--- config.mk ---
export PLATFORM = ihp-sg13g2
export DESIGN_NAME = hs_mul_host
export DESIGN_NICKNAME = d
export VERILOG_FILES = /design/src/rtl/hs_mul_pkg.sv /design/src/rtl/hs_mul_piso.sv /design/src/rtl/hs_mul_host.sv
export SDC_FILE = /design/constraint.sdc
export NUM_CORES = 1
export LEC_CHECK = 0
export ABC_AREA = 1
export BUFFER_PORTS_ARGS = -buffer_cell sg13g2_buf_2
export CAP_MARGIN = 20
export CORE_UTILIZATION = 35
export CTS_CLUSTER_DIAMETER = 50
export CTS_CLUSTER_SIZE = 4
export DETAILED_ROUTE_END_ITERATION = 12
export PLACE_DENSITY_LB_ADDON = 0.1
export SYNTH_ARGS = -nofsm -noshare
export SYNTH_HDL_FRONTEND = slang
export SYNTH_HIERARCHICAL = 1
export SYNTH_SLANG_ARGS = --single-unit
export TNS_END_PERCENT = 20
--- constraint.sdc ---
create_clock -name clk -period 1.45 [get_ports clk]
set_input_delay 0 -clock clk [delete_from_list [all_inputs] [get_ports clk]]
set_output_delay 0 -clock clk [all_outputs]
set_load 0.01 [all_outputs]
--- src/rtl/hs_mul_pkg.sv ---
// rtl/hs_mul_pkg.sv - shared state type, defaults and read-state helper for hs_mul_host
// HS_MUL_CHECK_EN adds the operand readback states CHK_A/CHK_B.
package hs_mul_pkg;

    localparam int DEF_WIDTH  = 16;
    localparam int DEF_SETTLE = 2;

    typedef enum logic [2:0] {
        S_IDLE,
        S_SHIFT,
        S_LATCH,
`ifdef HS_MUL_CHECK_EN
        S_CHK_A,
        S_CHK_B,
`endif
        S_RD_LO,
        S_RD_HI,
        S_DONE
    } state_t;

    // States that hold a read-select setting and sample res_in on their final cycle.
    function automatic logic state_is_read(state_t s);
        logic r;
        r = 1'b0;
        case (s)
`ifdef HS_MUL_CHECK_EN
            S_CHK_A, S_CHK_B: r = 1'b1;
`endif
            S_RD_LO, S_RD_HI: r = 1'b1;
            default:          r = 1'b0;
        endcase
        return r;
    endfunction

endpackage

--- src/rtl/hs_mul_piso.sv ---
// rtl/hs_mul_piso.sv - dual-lane MSB-first parallel-in serial-out shifter
// Serial outputs are registered and return to 0 whenever the shifter is idle.
module hs_mul_piso #(
    parameter int WIDTH = 16
) (
    input  logic             clk,
    input  logic             rst,
    input  logic             load,
    input  logic             shift_en,
    input  logic [WIDTH-1:0] data_a,
    input  logic [WIDTH-1:0] data_b,
    output logic             ser_a,
    output logic             ser_b,
    output logic             done
);

    localparam int CW = (WIDTH > 1) ? $clog2(WIDTH) : 1;

    logic [WIDTH-1:0] sr_a;
    logic [WIDTH-1:0] sr_b;
    logic [CW-1:0]    cnt;

    // The MSB goes out on the load edge itself, so the register keeps only the remaining bits.
    always_ff @(posedge clk or posedge rst) begin
        if (rst) begin
            sr_a  <= '0;
            sr_b  <= '0;
            cnt   <= '0;
            ser_a <= 1'b0;
            ser_b <= 1'b0;
        end else if (load) begin
            ser_a <= data_a[WIDTH-1];
            ser_b <= data_b[WIDTH-1];
            sr_a  <= data_a << 1;
            sr_b  <= data_b << 1;
            cnt   <= '0;
        end else if (shift_en) begin
            ser_a <= sr_a[WIDTH-1];
            ser_b <= sr_b[WIDTH-1];
            sr_a  <= sr_a << 1;
            sr_b  <= sr_b << 1;
            cnt   <= cnt + 1'b1;
        end else begin
            ser_a <= 1'b0;
            ser_b <= 1'b0;
        end
    end

    assign done = (cnt == CW'(WIDTH - 1));

endmodule

--- src/rtl/hs_mul_host.sv ---
// rtl/hs_mul_host.sv - host driver for the serial-input multiplier: shift, latch, read back product
// HS_MUL_CHECK_EN adds operand readback (CHK_A/CHK_B) and the chk_err output.
module hs_mul_host
    import hs_mul_pkg::*;
#(
    parameter int WIDTH  = DEF_WIDTH,
    parameter int SETTLE = DEF_SETTLE
) (
    input  logic               clk,
    input  logic               rst,
    input  logic               in_valid,
    output logic               in_ready,
    input  logic [WIDTH-1:0]   in_a,
    input  logic [WIDTH-1:0]   in_b,
    output logic               ser_a,
    output logic               ser_b,
    output logic               latch_gate,
    output logic               rd_op,
    output logic               rd_sel,
    output logic               mul_rst_n,
    input  logic [WIDTH-1:0]   res_in,
    output logic               out_valid,
    input  logic               out_ready,
    output logic [2*WIDTH-1:0] out_result
`ifdef HS_MUL_CHECK_EN
    ,
    output logic               chk_err
`endif
);

    localparam int SW = (SETTLE > 1) ? $clog2(SETTLE) : 1;
    localparam logic [SW-1:0] SETTLE_LAST = SW'(SETTLE - 1);

    state_t        state;
    state_t        next_state;
    logic [SW-1:0] settle_cnt;
    logic          settle_last;
    logic          accept;
    logic          shift_done;
    logic          shift_en;
    logic          next_rd_op;
    logic          next_rd_sel;

    assign in_ready    = (state == S_IDLE);
    assign out_valid   = (state == S_DONE);
    assign accept      = in_valid && in_ready;
    assign settle_last = (settle_cnt == SETTLE_LAST);
    assign shift_en    = (state == S_SHIFT) && !shift_done;

    hs_mul_piso #(
        .WIDTH(WIDTH)
    ) u_piso (
        .clk      (clk),
        .rst      (rst),
        .load     (accept),
        .shift_en (shift_en),
        .data_a   (in_a),
        .data_b   (in_b),
        .ser_a    (ser_a),
        .ser_b    (ser_b),
        .done     (shift_done)
    );

    always_ff @(posedge clk or posedge rst) begin
        if (rst) state <= S_IDLE;
        else     state <= next_state;
    end

    always_comb begin
        next_state  = state;
        next_rd_op  = 1'b0;
        next_rd_sel = 1'b0;
        case (state)
            S_IDLE:  if (in_valid) next_state = S_SHIFT;
            S_SHIFT: if (shift_done) next_state = S_LATCH;
`ifdef HS_MUL_CHECK_EN
            S_LATCH: next_state = S_CHK_A;
            S_CHK_A: if (settle_last) next_state = S_CHK_B;
            S_CHK_B: if (settle_last) next_state = S_RD_LO;
`else
            S_LATCH: next_state = S_RD_LO;
`endif
            S_RD_LO: if (settle_last) next_state = S_RD_HI;
            S_RD_HI: if (settle_last) next_state = S_DONE;
            S_DONE:  if (out_ready) next_state = S_IDLE;
            default: next_state = S_IDLE;
        endcase
        case (next_state)
`ifdef HS_MUL_CHECK_EN
            S_CHK_A: next_rd_op = 1'b1;
            S_CHK_B: begin
                next_rd_op  = 1'b1;
                next_rd_sel = 1'b1;
            end
`endif
            S_RD_HI: next_rd_sel = 1'b1;
            default: ;
        endcase
    end

    // Each read setting restarts its own settle count on entry.
    always_ff @(posedge clk or posedge rst) begin
        if (rst)                                             settle_cnt <= '0;
        else if (next_state != state || !state_is_read(state)) settle_cnt <= '0;
        else                                                 settle_cnt <= settle_cnt + 1'b1;
    end

    // Pin controls are decoded from next_state so they change on the same edge as the FSM.
    always_ff @(posedge clk or posedge rst) begin
        if (rst) begin
            latch_gate <= 1'b0;
            rd_op      <= 1'b0;
            rd_sel     <= 1'b0;
            mul_rst_n  <= 1'b0;
        end else begin
            latch_gate <= (next_state == S_LATCH);
            rd_op      <= next_rd_op;
            rd_sel     <= next_rd_sel;
            mul_rst_n  <= 1'b1;
        end
    end

    always_ff @(posedge clk or posedge rst) begin
        if (rst) begin
            out_result <= '0;
        end else if (settle_last && state == S_RD_LO) begin
            out_result[WIDTH-1:0] <= res_in;
        end else if (settle_last && state == S_RD_HI) begin
            out_result[2*WIDTH-1:WIDTH] <= res_in;
        end
    end

`ifdef HS_MUL_CHECK_EN
    logic [WIDTH-1:0] a_cap;
    logic [WIDTH-1:0] b_cap;

    always_ff @(posedge clk or posedge rst) begin
        if (rst) begin
            a_cap   <= '0;
            b_cap   <= '0;
            chk_err <= 1'b0;
        end else if (accept) begin
            a_cap   <= in_a;
            b_cap   <= in_b;
            chk_err <= 1'b0;
        end else if (settle_last && state == S_CHK_A && res_in != a_cap) begin
            chk_err <= 1'b1;
        end else if (settle_last && state == S_CHK_B && res_in != b_cap) begin
            chk_err <= 1'b1;
        end
    end
`endif

endmodule

Word level (Yosys, flattened, before mapping)
Index checks and enable logic that the tools add are counted. Widths: inputs -> output; s select.

Register bits: 77. Bits in read-only memories: 0. Word-level logic and storage cells: 54. Memories: 0. Bits in writable memories: 0. Latch bits: 0.

Multiply operators: 0. Bitwise logic cells: 1. Div/mod/pow operators: 0. $add $sub $neg: 2. Equality and inequality tests: 9. Shift-type cells: 0. Multiplexer cells: 19. Reductions and logical operators: 11. $lt $le $gt $ge: 0.

Operator list (count): $mux 16 (4); $pmux 3 s6 (1); $mux 3 (5); $eq 3x2->1 const B (3); $eq 3x3->1 const B (3); $mux 4 (2); $mux 1 (7); $add 4x1->4 const B (1); $eq 4x4->1 const B (1); $logic_and 1x1->1 (4); $eq 3x1->1 const B (1); $logic_not 3->1 (1); $ne 3x3->1 (1); $logic_not 1->1 (2); $reduce_and 2->1 (1); $reduce_bool 2->1 (1); $reduce_or 2->1 (1); $add 1x1->1 const B (1); $logic_or 1x1->1 (1); $not 1->1 (1).

Depth between registers and ports, before layout
Gate-level depths: netlist (run 1).

Depth in word-level cells: 6. Depth in mapped cells: 10. Depth with buffers taken out: 10.

Modules after synthesis
The synthesis (run 1) kept the hierarchy.

Modules (own cells, without submodules): hs_mul_piso (cells an instance 192, times used 1, area each 3082.7 um^2); hs_mul_host (cells an instance 158, times used 1, area each 2899.4 um^2).

Worst setup path before layout (run 1)
OpenSTA, ideal clock, no wires.

Path kind: register to register. From: register state[0]. To: register u_piso.cnt[0]. Buffers on the path: 1. Cell stages (with the launch flop): 9. Clock period less this slack: 1057 ps. Data arrival time: 939 ps. Required time: 1332 ps. Path slack: 393 ps. Cells stage by stage: dfrbpq_1 -> inv_1 -> nor2_1 -> nand3_1 -> inv_1 -> inv_1 -> nor2_2 -> buf_8 -> mux2_1.

Longest elaborated chain between the ends: 3. Elaborated cells on any way between the ends: 6. Those cells by class: eq/ne (1); mux (1); reduce/logical (4).

Ends and longest elaborated chain: from (decl) (RTL line hs_mul_host.sv:34) `state_t state;`; from (signal assigned) (RTL line hs_mul_host.sv:66) `else state <= next_state;`; $eq 3x1->1 (RTL line hs_mul_host.sv:48) `assign shift_en = (state == S_SHIFT) && !shift_done;`; $logic_and 1x1->1 (RTL line hs_mul_host.sv:48); net shift_en (RTL line hs_mul_host.sv:40) `logic shift_en;`; $reduce_bool 2->1 (no line); to (signal assigned) (RTL line hs_mul_piso.sv:42) `cnt <= cnt + 1'b1;`; to (decl) (RTL line hs_mul_piso.sv:21) `logic [CW-1:0] cnt;`.

The timed path passes the listed nets, and every way through them passes these cells. A chain may end at the register's enable or synchronous reset.

Worst setup path in the final report (run 1)
From: register state[0]. To: register u_piso.sr_b[11].

Longest elaborated chain between the ends: 3. Elaborated cells on any way between the ends: 6. Those cells by class: eq/ne (1); mux (1); reduce/logical (4).

Ends and longest elaborated chain: $eq 3x1->1 (RTL line hs_mul_host.sv:48); $logic_and 1x1->1 (RTL line hs_mul_host.sv:48); net shift_en (RTL line hs_mul_host.sv:40); $reduce_bool 2->1 (no line); to (signal assigned) (RTL line hs_mul_piso.sv:35) `sr_b <= data_b << 1;`; to (signal assigned) (RTL line hs_mul_piso.sv:41) `sr_b <= sr_b << 1;`; to (decl) (RTL line hs_mul_piso.sv:20) `logic [WIDTH-1:0] sr_b;`.

The timed path passes the listed nets, and every way through them passes these cells.

==> summary.md, run 1 <==
| Metric | Value |
|---|---|
| Syn Std Cell Area | `5980 sq um` |
| Pins over their fanout limit | `1` |
| Die ar. | `27500 sq um` |
| Clock Root Buffer | `buf_4` |
| Core Util, Final | `0.479` |
| Final worst path period share | `0.906` |
| Critical path's slowest cell | `dfrbpq_1` |
| Routed Antenna Nets | `0` |
| Minimum clock period | `1.31 ns` |
| CP max stage delay | `between 0.2 and 0.25 ns` |
| Critical Path, Cell by Cell | `inv_1 -> nor2_1 -> nand3_1 -> inv_1 -> inv_1 -> nor2_2 -> buf_1 -> nand2_1 -> nand3_1` |
| Global Route Usage Sum | `0.0588` |
| Power share of the clock group | `0.183` |
| Sw power | `between 1.5 and 2 mW` |
| Relative slew slack | `0.904` |
| Yosys warns | `4` |
| Crit path DAT | `approximately 1.5 ns` |
| Insertion delay to the later sink of the worst-skew pair | `0.33 ns` |
| I/O Pins | `92` |
| Worst vdd ir | `16200 uV` |
| Initial Utilization | `0.358` |
| GP Congestion | `0.492` |
| HPWL Detailed | `a little under 9 mm` |
| Cell Int Power | `~5.7 mW` |
| Synth-to-Final Area Change | `33.8%` |
| Avg Cell Area, Syn | `approximately 17 sq um` |
| Max Cap Viol | `0` |
| Synth Net Count | `402` |
| Final net count | `576` |
| Drt via density | `about 5` |
| Slew @ Worst Pin | `0.241 ns` |
| Fin. Hold Viols | `0` |
| Grt ovf | `0` |
| Placed Cells incl. Taps | `456` |
| Worst hold path type | `input port to async pin` |
| Placed instance area | `between 6000 and 7000 sq um` |
| Worst Path Class, Setup | `flip-flop to flip-flop` |
| Worst hold slack | `0.00942 ns` |
| Core area | `16700 sq um` |
| Status | `finished with violations` |
| Largest net degree at the start of global routing | `17` |
| PwrDens | `955 nW/um^2` |
| Post-synth cell types | `22` |
| Non-Filler Instances | `approximately 530` |
| Most common cell after layout, fill and taps aside | `nand2_1` |
| Worst path top cell family by delay | `simple AND/OR/NAND/NOR gates` |
| Clock buffer depth | `2` |
| Failing checks | `max-fanout violations` |
| Post-Route WL | `11.5 mm` |
| Die width | `166 um` |
| Flop pwr share | `0.564` |
| Dpl ws | `between 0.1 and 0.15 ns` |
| Pre-antenna DRT Iters | `4` |
| Combinational Power Share | `0.253` |
| Ratio of cells with drive above 1 in the final layout | `0.222` |
| Post-synthesis cell count | `350` |
| WP data required | `1.66 ns` |
| Power, Total | `7.64 mW` |
| Main flop type after synthesis | `dfrbpq_1` |
| Finished Cell Area | `roughly 8000 sq um` |
| Vias in the first global route | `2936` |
| Count of input and output buffers | `90` |
| Vias | `2688` |
| N_diodes | `0` |
| Worst Setup Start Kind | `flip-flop` |
| F_max | `around 760 MHz` |
| First-pass GRT wire length | `18.5 mm` |
| Post-synthesis sequential area ratio | `0.614` |
| DR WL/cell | `~22 um` |
| Site Rows | `34` |
| Endpoint type of the worst setup path | `flip-flop` |
| Buf/Inv on CP | `4` |
| Setup Viol. Count Final | `0` |
| Fillers | `1002` |
| # Taps | `0` |
| Commonest cells after routing, fill and taps aside | `nand2_1, buf_2, dfrbpq_1, dlygate4sd3_1, inv_1` |
| Postcts setup bufs | `0` |
| Initial antenna violation count | `0` |
| Clk_skew | `0.00772 ns` |
| Die Ht | `166 um` |
| Drt drc | `0` |
| Total Neg Setup Slack | `0 ns` |
| Fin. max-slew vios | `0` |
| CTS tree | `built` |
| Post-route worst setup slack | `0.136 ns` |
| P_leak | `597 nW` |
| Most frequent CP cell | `inv_1` |
| H-tree depth | `4` |
| Switching Share | `0.252` |
| RSZ-0062 raised after global routing | `true` |
| Critical Path Fanout Max | `8` |
| CTS Buf Count | `17` |
| Initial DRC Count | `between 70 and 80` |
| Clock sinks | `75` |
| CTS clk-pin slew, worst paths | `0.03 ns` |
| #FFs+latches synth | `75` |
==> cell usage after synthesis (2+ instances only) <==
master    count  area share
nor2b_1       4      0.0061
dfrbpq_1     75        0.61
buf_1         4      0.0049
nor2_1        5      0.0061
o21ai_1      32       0.049
inv_1        32       0.029
nor2_2        3      0.0055
nand3_1      36       0.055
buf_4         2      0.0049
buf_8         7       0.028
nor3_1        6      0.0091
nand2_1     126        0.15
mux2_1        5       0.015
buf_2         5      0.0076
==> worst paths after layout <==
check	start	slack, ns	depth (start not counted)	to
worst max-delay path	state[0]	0.14	9	u_piso/sr_b[11]
worst min-delay path	rst	0.009	2	out_result[2]
worst max register to register	state[0]	0.14	9	u_piso/sr_b[11]
worst min register to register	out_result[11]	0.29	2	out_result[11]
max in group asynchronous	rst	1.01	4	u_piso/sr_a[13]
min in group clk	in_valid	0.05	5	state[0]
==> cell type report <==
class | count | area, sq um | share of cell area
clock inverter | 5 | 27.2 | 0.00340
inverter | 33 | 185 | 0.0231
sequential | 75 | 3670 | 0.459
timing repair buffer | 173 | 1870 | 0.234
clock buffer | 17 | 392 | 0.0490
multi-input combinational | 222 | 1840 | 0.230
tie | 2 | 14.5 | 0.00181
==> routing by layer <==
layer   global-route usage  routed length (um)
Metal5                   0                   0
Metal4                   0                  28
Metal3              0.0898                4860
Metal2               0.153                6640
==> flip-flops by register name, indices dropped and copies added (netlist names) <==
name,flops
rd_sel,1
latch_gate,1
mul_rst_n,1
u_piso/cnt,4
out_result,32
u_piso/ser_b,1
state,3
settle_cnt,1
u_piso/ser_a,1
u_piso/sr_a,15
u_piso/sr_b,15
==> kinds of logic after synthesis <==
| logic type | Yosys count | synth area share |
|---|---|---|
| compound gates | 33 | 0.0500 |
| simple gates | 184 | 0.242 |
| flops | 75 | 0.614 |
| mux | 5 | 0.0152 |
| other cells | 2 | 0.00243 |
| buf+inv | 51 | 0.0758 |
==> repair_timing <==
item                       CTS  global route
resized for setup            0             1
hold buffers                49             0
setup endpoints to repair    0            21
hold endpoints to repair    65             0
==> power groups by stage <==
stage | Sequential, mW | Combinational (mW) | Clock, mW
after global placement | 4.35 | 1.87 | 0
after detailed placement | 4.35 | 1.90 | 0
after global routing | 4.39 | 2.23 | 1.51
final | 4.31 | 1.94 | 1.40
after floorplan | 4.36 | 1.38 | 0
after CTS | 4.33 | 1.99 | 1.44
Note: power is estimated with default switching activity, not from simulation.
==> run 2, diff against run 1 <==
--- a/config.mk
+++ b/config.mk
@@ -6,7 +6,7 @@
 export NUM_CORES = 1
 export LEC_CHECK = 0
 export ABC_AREA = 1
-export BUFFER_PORTS_ARGS = -buffer_cell sg13g2_buf_2
+export BUFFER_PORTS_ARGS = -buffer_cell sg13g2_buf_4
 export CAP_MARGIN = 20
 export CORE_UTILIZATION = 35
 export CTS_CLUSTER_DIAMETER = 50
==> run 2 against run 1 <==
The run still ends with max-fanout violations unresolved; wire length is 2.3% higher; global-route usage is 0.23 points higher; sequential power hardly changed; utilization is 3.0 points higher; sequential cell count stayed put; critical endpoint is now u_piso/sr_a[9]; largest cell class unchanged.
==> summary.md, run 2 (synthesized netlist as in run 1, its figures left out) <==
| Metric | Value |
|---|---|
| Switching Share | `0.249 (-0.00272)` |
| Initial Utilization | `0.358 (unchanged)` |
| Endpoint type of the worst setup path | `flip-flop` |
| Flop pwr share | `0.546 (-0.018)` |
| Status | `finished with violations` |
| Clock Root Buffer | `buf_4` |
| PwrDens | `932 nW/um^2 (-2.4%)` |
| Largest registers | `out_result (32), u_piso/sr_a (15), u_piso/sr_b (15)` |
| CTS tree | `built` |
| N_diodes | `0 (unchanged)` |
| CTS clk-pin slew, worst paths | `0.03 ns (about the same)` |
| Pre-antenna DRT Iters | `4 (unchanged)` |
| Clock buffer depth | `2 (unchanged)` |
| P_leak | `572 nW (-4.1%)` |
| I/O Pins | `92 (unchanged)` |
| Hold path endpoint | `state[0]` |
| Most common cell after layout, fill and taps aside | `nand2_1` |
| Sw power | `1.97 mW (+2.6%)` |
| WP data required | `1.66 ns (about the same)` |
| Synth-to-Final Area Change | `42.2%` |
| H-tree depth | `4 (unchanged)` |
| Insertion delay to the later sink of the worst-skew pair | `0.33 ns (about the same)` |
| Drt via density | `5.09 (-0.15%)` |
| Worst Path Class, Setup | `flip-flop to flip-flop` |
| Drt drc | `0 (unchanged)` |
| Vias | `2684 (-0.15%)` |
| Hold_sp | `in_valid` |
| Site Rows | `34 (unchanged)` |
| R2r endpoint | `u_piso/sr_a[9]` |
| Die width | `166 um (unchanged)` |
| Final worst path period share | `0.870 (-0.0358)` |
| Grt ovf | `0 (unchanged)` |
| Fillers | `991 (-1.1%)` |
| Fin. max-slew vios | `0 (unchanged)` |
| First-pass GRT wire length | `19.2 mm (+3.3%)` |
| Routed Antenna Nets | `0 (unchanged)` |
| Reg2Reg Setup Slack | `0.19 ns (+0.05 ns)` |
| Final net count | `576 (unchanged)` |
| Power share of the clock group | `0.177 (-0.006)` |
| Metal2 WL | `6.93 mm (+4.3%)` |
| R2R cell count | `9 (unchanged)` |
| Setup Viol. Count Final | `0 (unchanged)` |
| Initial antenna violation count | `0 (unchanged)` |
| Pins over their fanout limit | `1 (unchanged)` |
| Vias in the first global route | `2927 (-0.31%)` |
| Commonest cells after routing, fill and taps aside | `nand2_1, buf_4, dfrbpq_1, dlygate4sd3_1, inv_1` |
| Worst vdd ir | `9920 uV (-39%)` |
| FF-to-FF Start | `state[0]` |
| HPWL Detailed | `8.85 mm (about the same)` |
| Initial DRC Count | `80 (+13%)` |
| Die Ht | `166 um (unchanged)` |
| Clk_skew | `0.00283 ns (-0.00489 ns)` |
| Relative slew slack | `0.871 (-0.0328)` |
| F_max | `792 MHz (+4.1%)` |
| Count of input and output buffers | `90 (unchanged)` |
| Worst hold path type | `input port to flip-flop` |
| Biggest register | `out_result` |
| Die ar. | `27500 sq um (unchanged)` |
| Max Cap Viol | `0 (unchanged)` |
| # Taps | `0 (unchanged)` |
| DR WL/cell | `22.4 um (+2.3%)` |
| Largest net degree at the start of global routing | `17 (unchanged)` |
| Global Route Usage Sum | `0.0611 (+0.00231)` |
| Slew @ Worst Pin | `0.324 ns (+0.0822 ns)` |
| Hold path depth | `5` |
| Failing checks | `max-fanout violations` |
| Dpl ws | `0.139 ns (+0.0112 ns)` |
| Total Neg Setup Slack | `0 ns (unchanged)` |
| Crit path DAT | `1.48 ns (-0.04 ns)` |
| Critical Path Fanout Max | `8 (unchanged)` |
| Max FFs per register | `32 (unchanged)` |
| Post-route worst setup slack | `0.188 ns (+0.0519 ns)` |
| DR WL Metal4 | `30 um (+7.1%)` |
| RSZ-0062 raised after global routing | `false` |
| Worst Setup Start Kind | `flip-flop` |
| Minimum clock period | `1.26 ns (-0.0519 ns)` |
| CTS Buf Count | `17 (unchanged)` |
| Fin. Hold Viols | `0 (unchanged)` |
| Routed wl Metal3 | `4.83 mm (-0.49%)` |
| GP Congestion | `0.491 (-0.20%)` |
| Core area | `16700 sq um (unchanged)` |
| Ratio of cells with drive above 1 in the final layout | `0.226 (+0.00380)` |
| Combinational Power Share | `0.277 (+0.024)` |
| Cell Int Power | `5.95 mW (+4.1%)` |
| Clock sinks | `75 (unchanged)` |
| Post-Route WL | `11.8 mm (+2.3%)` |
## run 2: timing repair
action                                  4_1_cts  5_1_grt
hold buffers                                 50        0
setup buffers                                 0        0
resized for setup                             0        2
endpoints found under the setup margin        0       10
endpoints found under the hold margin        67        0
## run 2: stage by stage
stage               hold slack, ns   util  total power [mW]  cells  instance area [sq um]
finish                      0.0516  0.509              7.93    527                   8510
global route                0.0443  0.509              8.39    527                   8510
CTS                         0.0380  0.509              8.00    527                   8500
detailed placement           0.171  0.435              6.50    455                   7270
global placement             0.169  0.435              6.46    455                   7270
floorplan                    0.103      -              5.74    350                   5980
## run 2: how the worst max path moves through the flow
stage,startpoint,endpoint,slack [ns],cells after the start
after floorplan,state[0],u_piso/cnt[0],0.39,8
after global placement,state[0],u_piso/sr_a[10],0.18,9
after detailed placement,state[0],u_piso/sr_a[4],0.14,9
after CTS,state[0],u_piso/sr_a[9],0.12,9
after global routing,state[1],u_piso/sr_b[12],0.03,7
final,state[0],u_piso/sr_a[9],0.19,9
## run 2: cell type report
class / instances / area (sq um) / share of cell area
sequential: 75 / 3670 / 0.432
timing repair buffer: 173 / 2370 / 0.279
multi-input combinational: 222 / 1840 / 0.216
clock buffer: 17 / 392 / 0.0461
inverter: 33 / 185 / 0.0218
clock inverter: 5 / 27.2 / 0.00320
tie: 2 / 14.5 / 0.00171
## run 2: critical path, cell delays in order (launching register included)
cell,delay [ns]
dfrbpq_1,0.22
inv_1,0.06
nor2_1,0.11
nand3_1,0.12
inv_1,0.13
inv_1,0.08
nor2_2,0.14
buf_2,0.17
nand2_1,0.07
nand3_1,0.05
## run 2: metal layers
layer / GRT usage / share of wire / vias up
Metal5: 0 / 0 / -
Metal3: 0.0893 / 0.41 / 4
Metal4: 0 / 0.0025 / 0
Metal1: - / - / 1511
Metal2: 0.164 / 0.59 / 1169
## run 2: power by group through the flow
stage               registers [mW]  logic [mW]  clock network, mW
floorplan                     4.36        1.38                  0
global placement              4.35        2.11                  0
detailed placement            4.35        2.15                  0
CTS                           4.33        2.23               1.43
global route                  4.40        2.48               1.51
finish                        4.32        2.20               1.40
==> run 3, diff against run 2 <==
--- a/config.mk
+++ b/config.mk
@@ -5,16 +5,14 @@
 export SDC_FILE = /design/constraint.sdc
 export NUM_CORES = 1
 export LEC_CHECK = 0
-export ABC_AREA = 1
 export BUFFER_PORTS_ARGS = -buffer_cell sg13g2_buf_4
 export CAP_MARGIN = 20
-export CORE_UTILIZATION = 35
+export CORE_UTILIZATION = 52
 export CTS_CLUSTER_DIAMETER = 50
 export CTS_CLUSTER_SIZE = 4
 export DETAILED_ROUTE_END_ITERATION = 12
 export PLACE_DENSITY_LB_ADDON = 0.1
 export SYNTH_ARGS = -nofsm -noshare
 export SYNTH_HDL_FRONTEND = slang
-export SYNTH_HIERARCHICAL = 1
 export SYNTH_SLANG_ARGS = --single-unit
 export TNS_END_PERCENT = 20
==> run 3 against run 2 <==
The flow still finishes with violations (max-fanout violations); synthesized cell count is 25% lower; maximum frequency grew 7.7%; register-to-register slack better by 0.09 ns; highest routed layer unchanged; utilization is 27 points higher; critical endpoint is now out_result[10].
==> summary.md, run 3 <==
| Metric | Value |
|---|---|
| Status | `finished with violations` |
| Failing checks | `max-fanout violations` |
| Slew @ Worst Pin | `0.233 ns (-0.0904 ns)` |
| F_max | `853 MHz (+7.7%)` |
| Clock sinks | `75 (unchanged)` |
| Count of input and output buffers | `90 (unchanged)` |
| CTS Buf Count | `17 (unchanged)` |
| Routed Antenna Nets | `0 (unchanged)` |
| Ratio of cells with drive above 1 in the final layout | `0.268 (+0.0422)` |
| Max Cap Viol | `0 (unchanged)` |
| CTS tree | `built` |
| Fin. max-slew vios | `0 (unchanged)` |
| Cell Int Power | `5.80 mW (-2.5%)` |
| HPWL Detailed | `8.29 mm (-6.3%)` |
| Combinational Power Share | `0.263 (-0.014)` |
| Final worst path period share | `0.808 (-0.0620)` |
| DR WL Metal4 | `144 um (+380%)` |
| First-pass GRT wire length | `18.3 mm (-4.4%)` |
| Levels on crit path | `4 (-5)` |
| Worst hold path type | `input port to flip-flop` |
| Crit path launch | `state[1]` |
| Worst Setup Start Kind | `flip-flop` |
| Critical path's slowest cell | `dfrbpq_1` |
| # Taps | `0 (unchanged)` |
| Commonest cells after routing, fill and taps aside | `buf_4, dfrbpq_1, dlygate4sd3_1, inv_1` |
| Switching Share | `0.236 (-0.0128)` |
| Syn Std Cell Area | `5760 sq um (-3.8%)` |
| Top cell type by total area after synthesis | `dfrbpq_1` |
| Clk_skew | `0.00218 ns (-0.000644 ns)` |
| Post-Route WL | `11.6 mm (-1.5%)` |
| Setup Viol. Count Final | `0 (unchanged)` |
| Post_cts resized | `0 (unchanged)` |
| Core area | `10700 sq um (-36%)` |
| #FFs+latches synth | `75 (unchanged)` |
| Non-Filler Instances | `444 (-16%)` |
| Post-route worst setup slack | `0.278 ns (+0.0900 ns)` |
| Worst Path Class, Setup | `flip-flop to flip-flop` |
| Sw power | `1.79 mW (-9.1%)` |
| Compound-Gate Fraction of Synth Area | `0.120 (+0.0695)` |
| Combinational family with the most area after synthesis | `compound AO/OA/AOI/OAI gates` |
| Largest net degree at the start of global routing | `17 (unchanged)` |
| Post-synthesis sequential area ratio | `0.638 (+0.0241)` |
| Routed wl Metal3 | `5.03 mm (+4.2%)` |
| Xor/xnor cell area share of the yosys netlist | `0.00252 (+0.00252)` |
| FF-to-FF Start | `state[1]` |
| Power, Total | `7.59 mW (-4.2%)` |
| PwrDens | `910 nW/um^2 (-2.3%)` |
| Placed Cells incl. Taps | `371 (-18%)` |
| Metal2 WL | `6.44 mm (-7.1%)` |
| Mux contribution to synthesized area | `0.101 (+0.0857)` |
| GP Congestion | `0.505 (+2.7%)` |
| Fillers | `396 (-60%)` |
| Biggest register | `out_result` |
| Most frequent cell after synthesis | `dfrbpq_1` |
| End of the critical path | `out_result[10]` |
| Simple-gate share of the synthesized area | `0.0583 (-0.184)` |
| Avg Cell Area, Syn | `21.9 sq um (+28%)` |
| Global Route Usage Sum | `0.0850 (+0.0239)` |
| Core Util, Final | `0.781 (+0.272)` |
| Die Ht | `140 um (-15%)` |
| DR WL/cell | `26.2 um (+17%)` |
| Worst path top cell family by delay | `simple AND/OR/NAND/NOR gates` |
| Most common cell after layout, fill and taps aside | `buf_4` |
| Reg2Reg Setup Slack | `0.28 ns (+0.09 ns)` |
| Synth Net Count | `315 (-22%)` |
| Dpl ws | `0.293 ns (+0.154 ns)` |
| Most frequent CP cell | `nor2b_2` |
| Crit path DAT | `1.38 ns (-0.10 ns)` |
| Pre-antenna DRT Iters | `4 (unchanged)` |
| RSZ-0062 raised after global routing | `false` |
| Main flop type after synthesis | `dfrbpq_1` |
| Total Neg Setup Slack | `0 ns (unchanged)` |
| Clock Root Buffer | `buf_4` |
| Final net count | `493 (-14%)` |
| Worst hold slack | `0.219 ns (+0.168 ns)` |
| Placed instance area | `7090 sq um (-2.4%)` |
| Critical Path Fanout Max | `8 (unchanged)` |
| Endpoint type of the worst setup path | `flip-flop` |
| Pins over their fanout limit | `1 (unchanged)` |
| Finished Cell Area | `8340 sq um (-1.9%)` |
| Drt drc | `0 (unchanged)` |
| Die ar. | `19700 sq um (-28%)` |
| Main area contributors after synthesis | `dfrbpq_1, mux2_1, a22oi_1` |
| Critical Path, Cell by Cell | `nor2b_2 -> nor2b_2 -> buf_1 -> mux2_1` |
| Synth-to-Final Area Change | `44.9%` |
| Post-synth cell types | `27 (+23%)` |
| I/O Pins | `92 (unchanged)` |
| Max FFs per register | `32 (unchanged)` |
| Relative slew slack | `0.907 (+0.0361)` |
| Die width | `140 um (-15%)` |
| Drt via density | `5.68 (+12%)` |
| Yosys warns | `1 (-3)` |
| Worst vdd ir | `13600 uV (+37%)` |
| Fin. Hold Viols | `0 (unchanged)` |
| N_diodes | `0 (unchanged)` |
| Minimum clock period | `1.17 ns (-0.0900 ns)` |
| R2r endpoint | `out_result[10]` |
| Largest registers | `out_result (32), u_piso.sr_a (15), u_piso.sr_b (15)` |
| P_leak | `232 nW (-59%)` |
| H-tree depth | `4 (unchanged)` |
| Synth top area share | `0.638 (+0.0241)` |
| Site Rows | `27 (-21%)` |
| CTS clk-pin slew, worst paths | `0.03 ns (about the same)` |
| Grt ovf | `0 (unchanged)` |
| WP data required | `1.66 ns (about the same)` |
| Power share of the clock group | `0.180 (+0.003)` |
| Initial Utilization | `0.539 (+0.181)` |
| Insertion delay to the later sink of the worst-skew pair | `0.33 ns (about the same)` |
| R2R cell count | `4 (-5)` |
| Buf/Inv on CP | `1 (-3)` |
| Clock buffer depth | `2 (unchanged)` |
| Initial DRC Count | `178 (+120%)` |
| Post-synthesis cell count | `263 (-25%)` |
| Vias | `2524 (-6.0%)` |
| Initial antenna violation count | `0 (unchanged)` |
| CP max stage delay | `0.25 ns (+0.03 ns)` |
| Most frequent cells after synthesis | `dfrbpq_1, inv_1, a22oi_1, o21ai_1, mux2_1` |
| Vias in the first global route | `2653 (-9.4%)` |
| Flop pwr share | `0.558 (+0.012)` |
==> run 3: cell count changes after synthesis, moves of 5 or more <==
cell,change
a22oi_1,+33
buf_2,-5
mux2_1,+27
nand2_1,-121
nand3_1,-34
==> run 3: final cells by class <==
type / instances / area [sq um] / share of cell area
Clock buffer: 17 / 392 / 0.0470
Clock inverter: 5 / 27.2 / 0.00326
Timing Repair Buffer: 174 / 2410 / 0.290
Inverter: 36 / 198 / 0.0237
Tie cell: 2 / 14.5 / 0.00174
Sequential cell: 75 / 3670 / 0.441
Multi-Input combinational cell: 135 / 1620 / 0.194
==> run 3: kinds of logic (layout without fill, tap and decap cells) <==
logic type,Yosys count,after routing
other,2,2
and+or+nand+nor,33,33
xor gates and xnor gates,1,1
muxes,32,32
buffers and inverters,51,232
DFF,75,75
AOI/OAI and AO/OA,69,69
==> run 3: worst min-delay path, cell delays in order <==
cell and delay (ns):
dlygate4sd3_1 0.37, buf_4 0.08, nand2_1 0.03, o21ai_1 0.04
==> run 3: how the worst min path moves through the flow <==
stage	start	to	slack, ns	cells past startpoint
after floorplan	in_a[0]	u_piso.sr_a[1]	0.1	2
after global placement	in_b[0]	u_piso.sr_b[1]	0.17	3
after detailed placement	in_b[0]	u_piso.sr_b[1]	0.16	3
after CTS	in_b[0]	u_piso.sr_b[1]	0.19	4
after global routing	in_b[0]	u_piso.sr_b[1]	0.21	4
final	in_b[0]	u_piso.sr_b[1]	0.22	4
==> run 3: timing repair <==
item	in CTS	in global routing
endpoints found under the hold margin	73	0
hold buffers	51	0
setup buffers	0	0
==> run 3: routing by layer <==
layer,track usage,share of wire,up-vias
Metal5,0,0,-
Metal4,0,0.012,0
Metal3,0.123,0.43,30
Metal2,0.230,0.55,1158
Metal1,-,-,1336
==> run 3: power by group through the flow <==
stage	sequential (mW)	clock, mW	combinational, mW
after floorplan	4.24	0	1.13
after global placement	4.24	0	1.84
after detailed placement	4.25	0	1.90
after CTS	4.23	1.38	1.99
after global routing	4.30	1.48	2.20
final	4.23	1.36	1.99
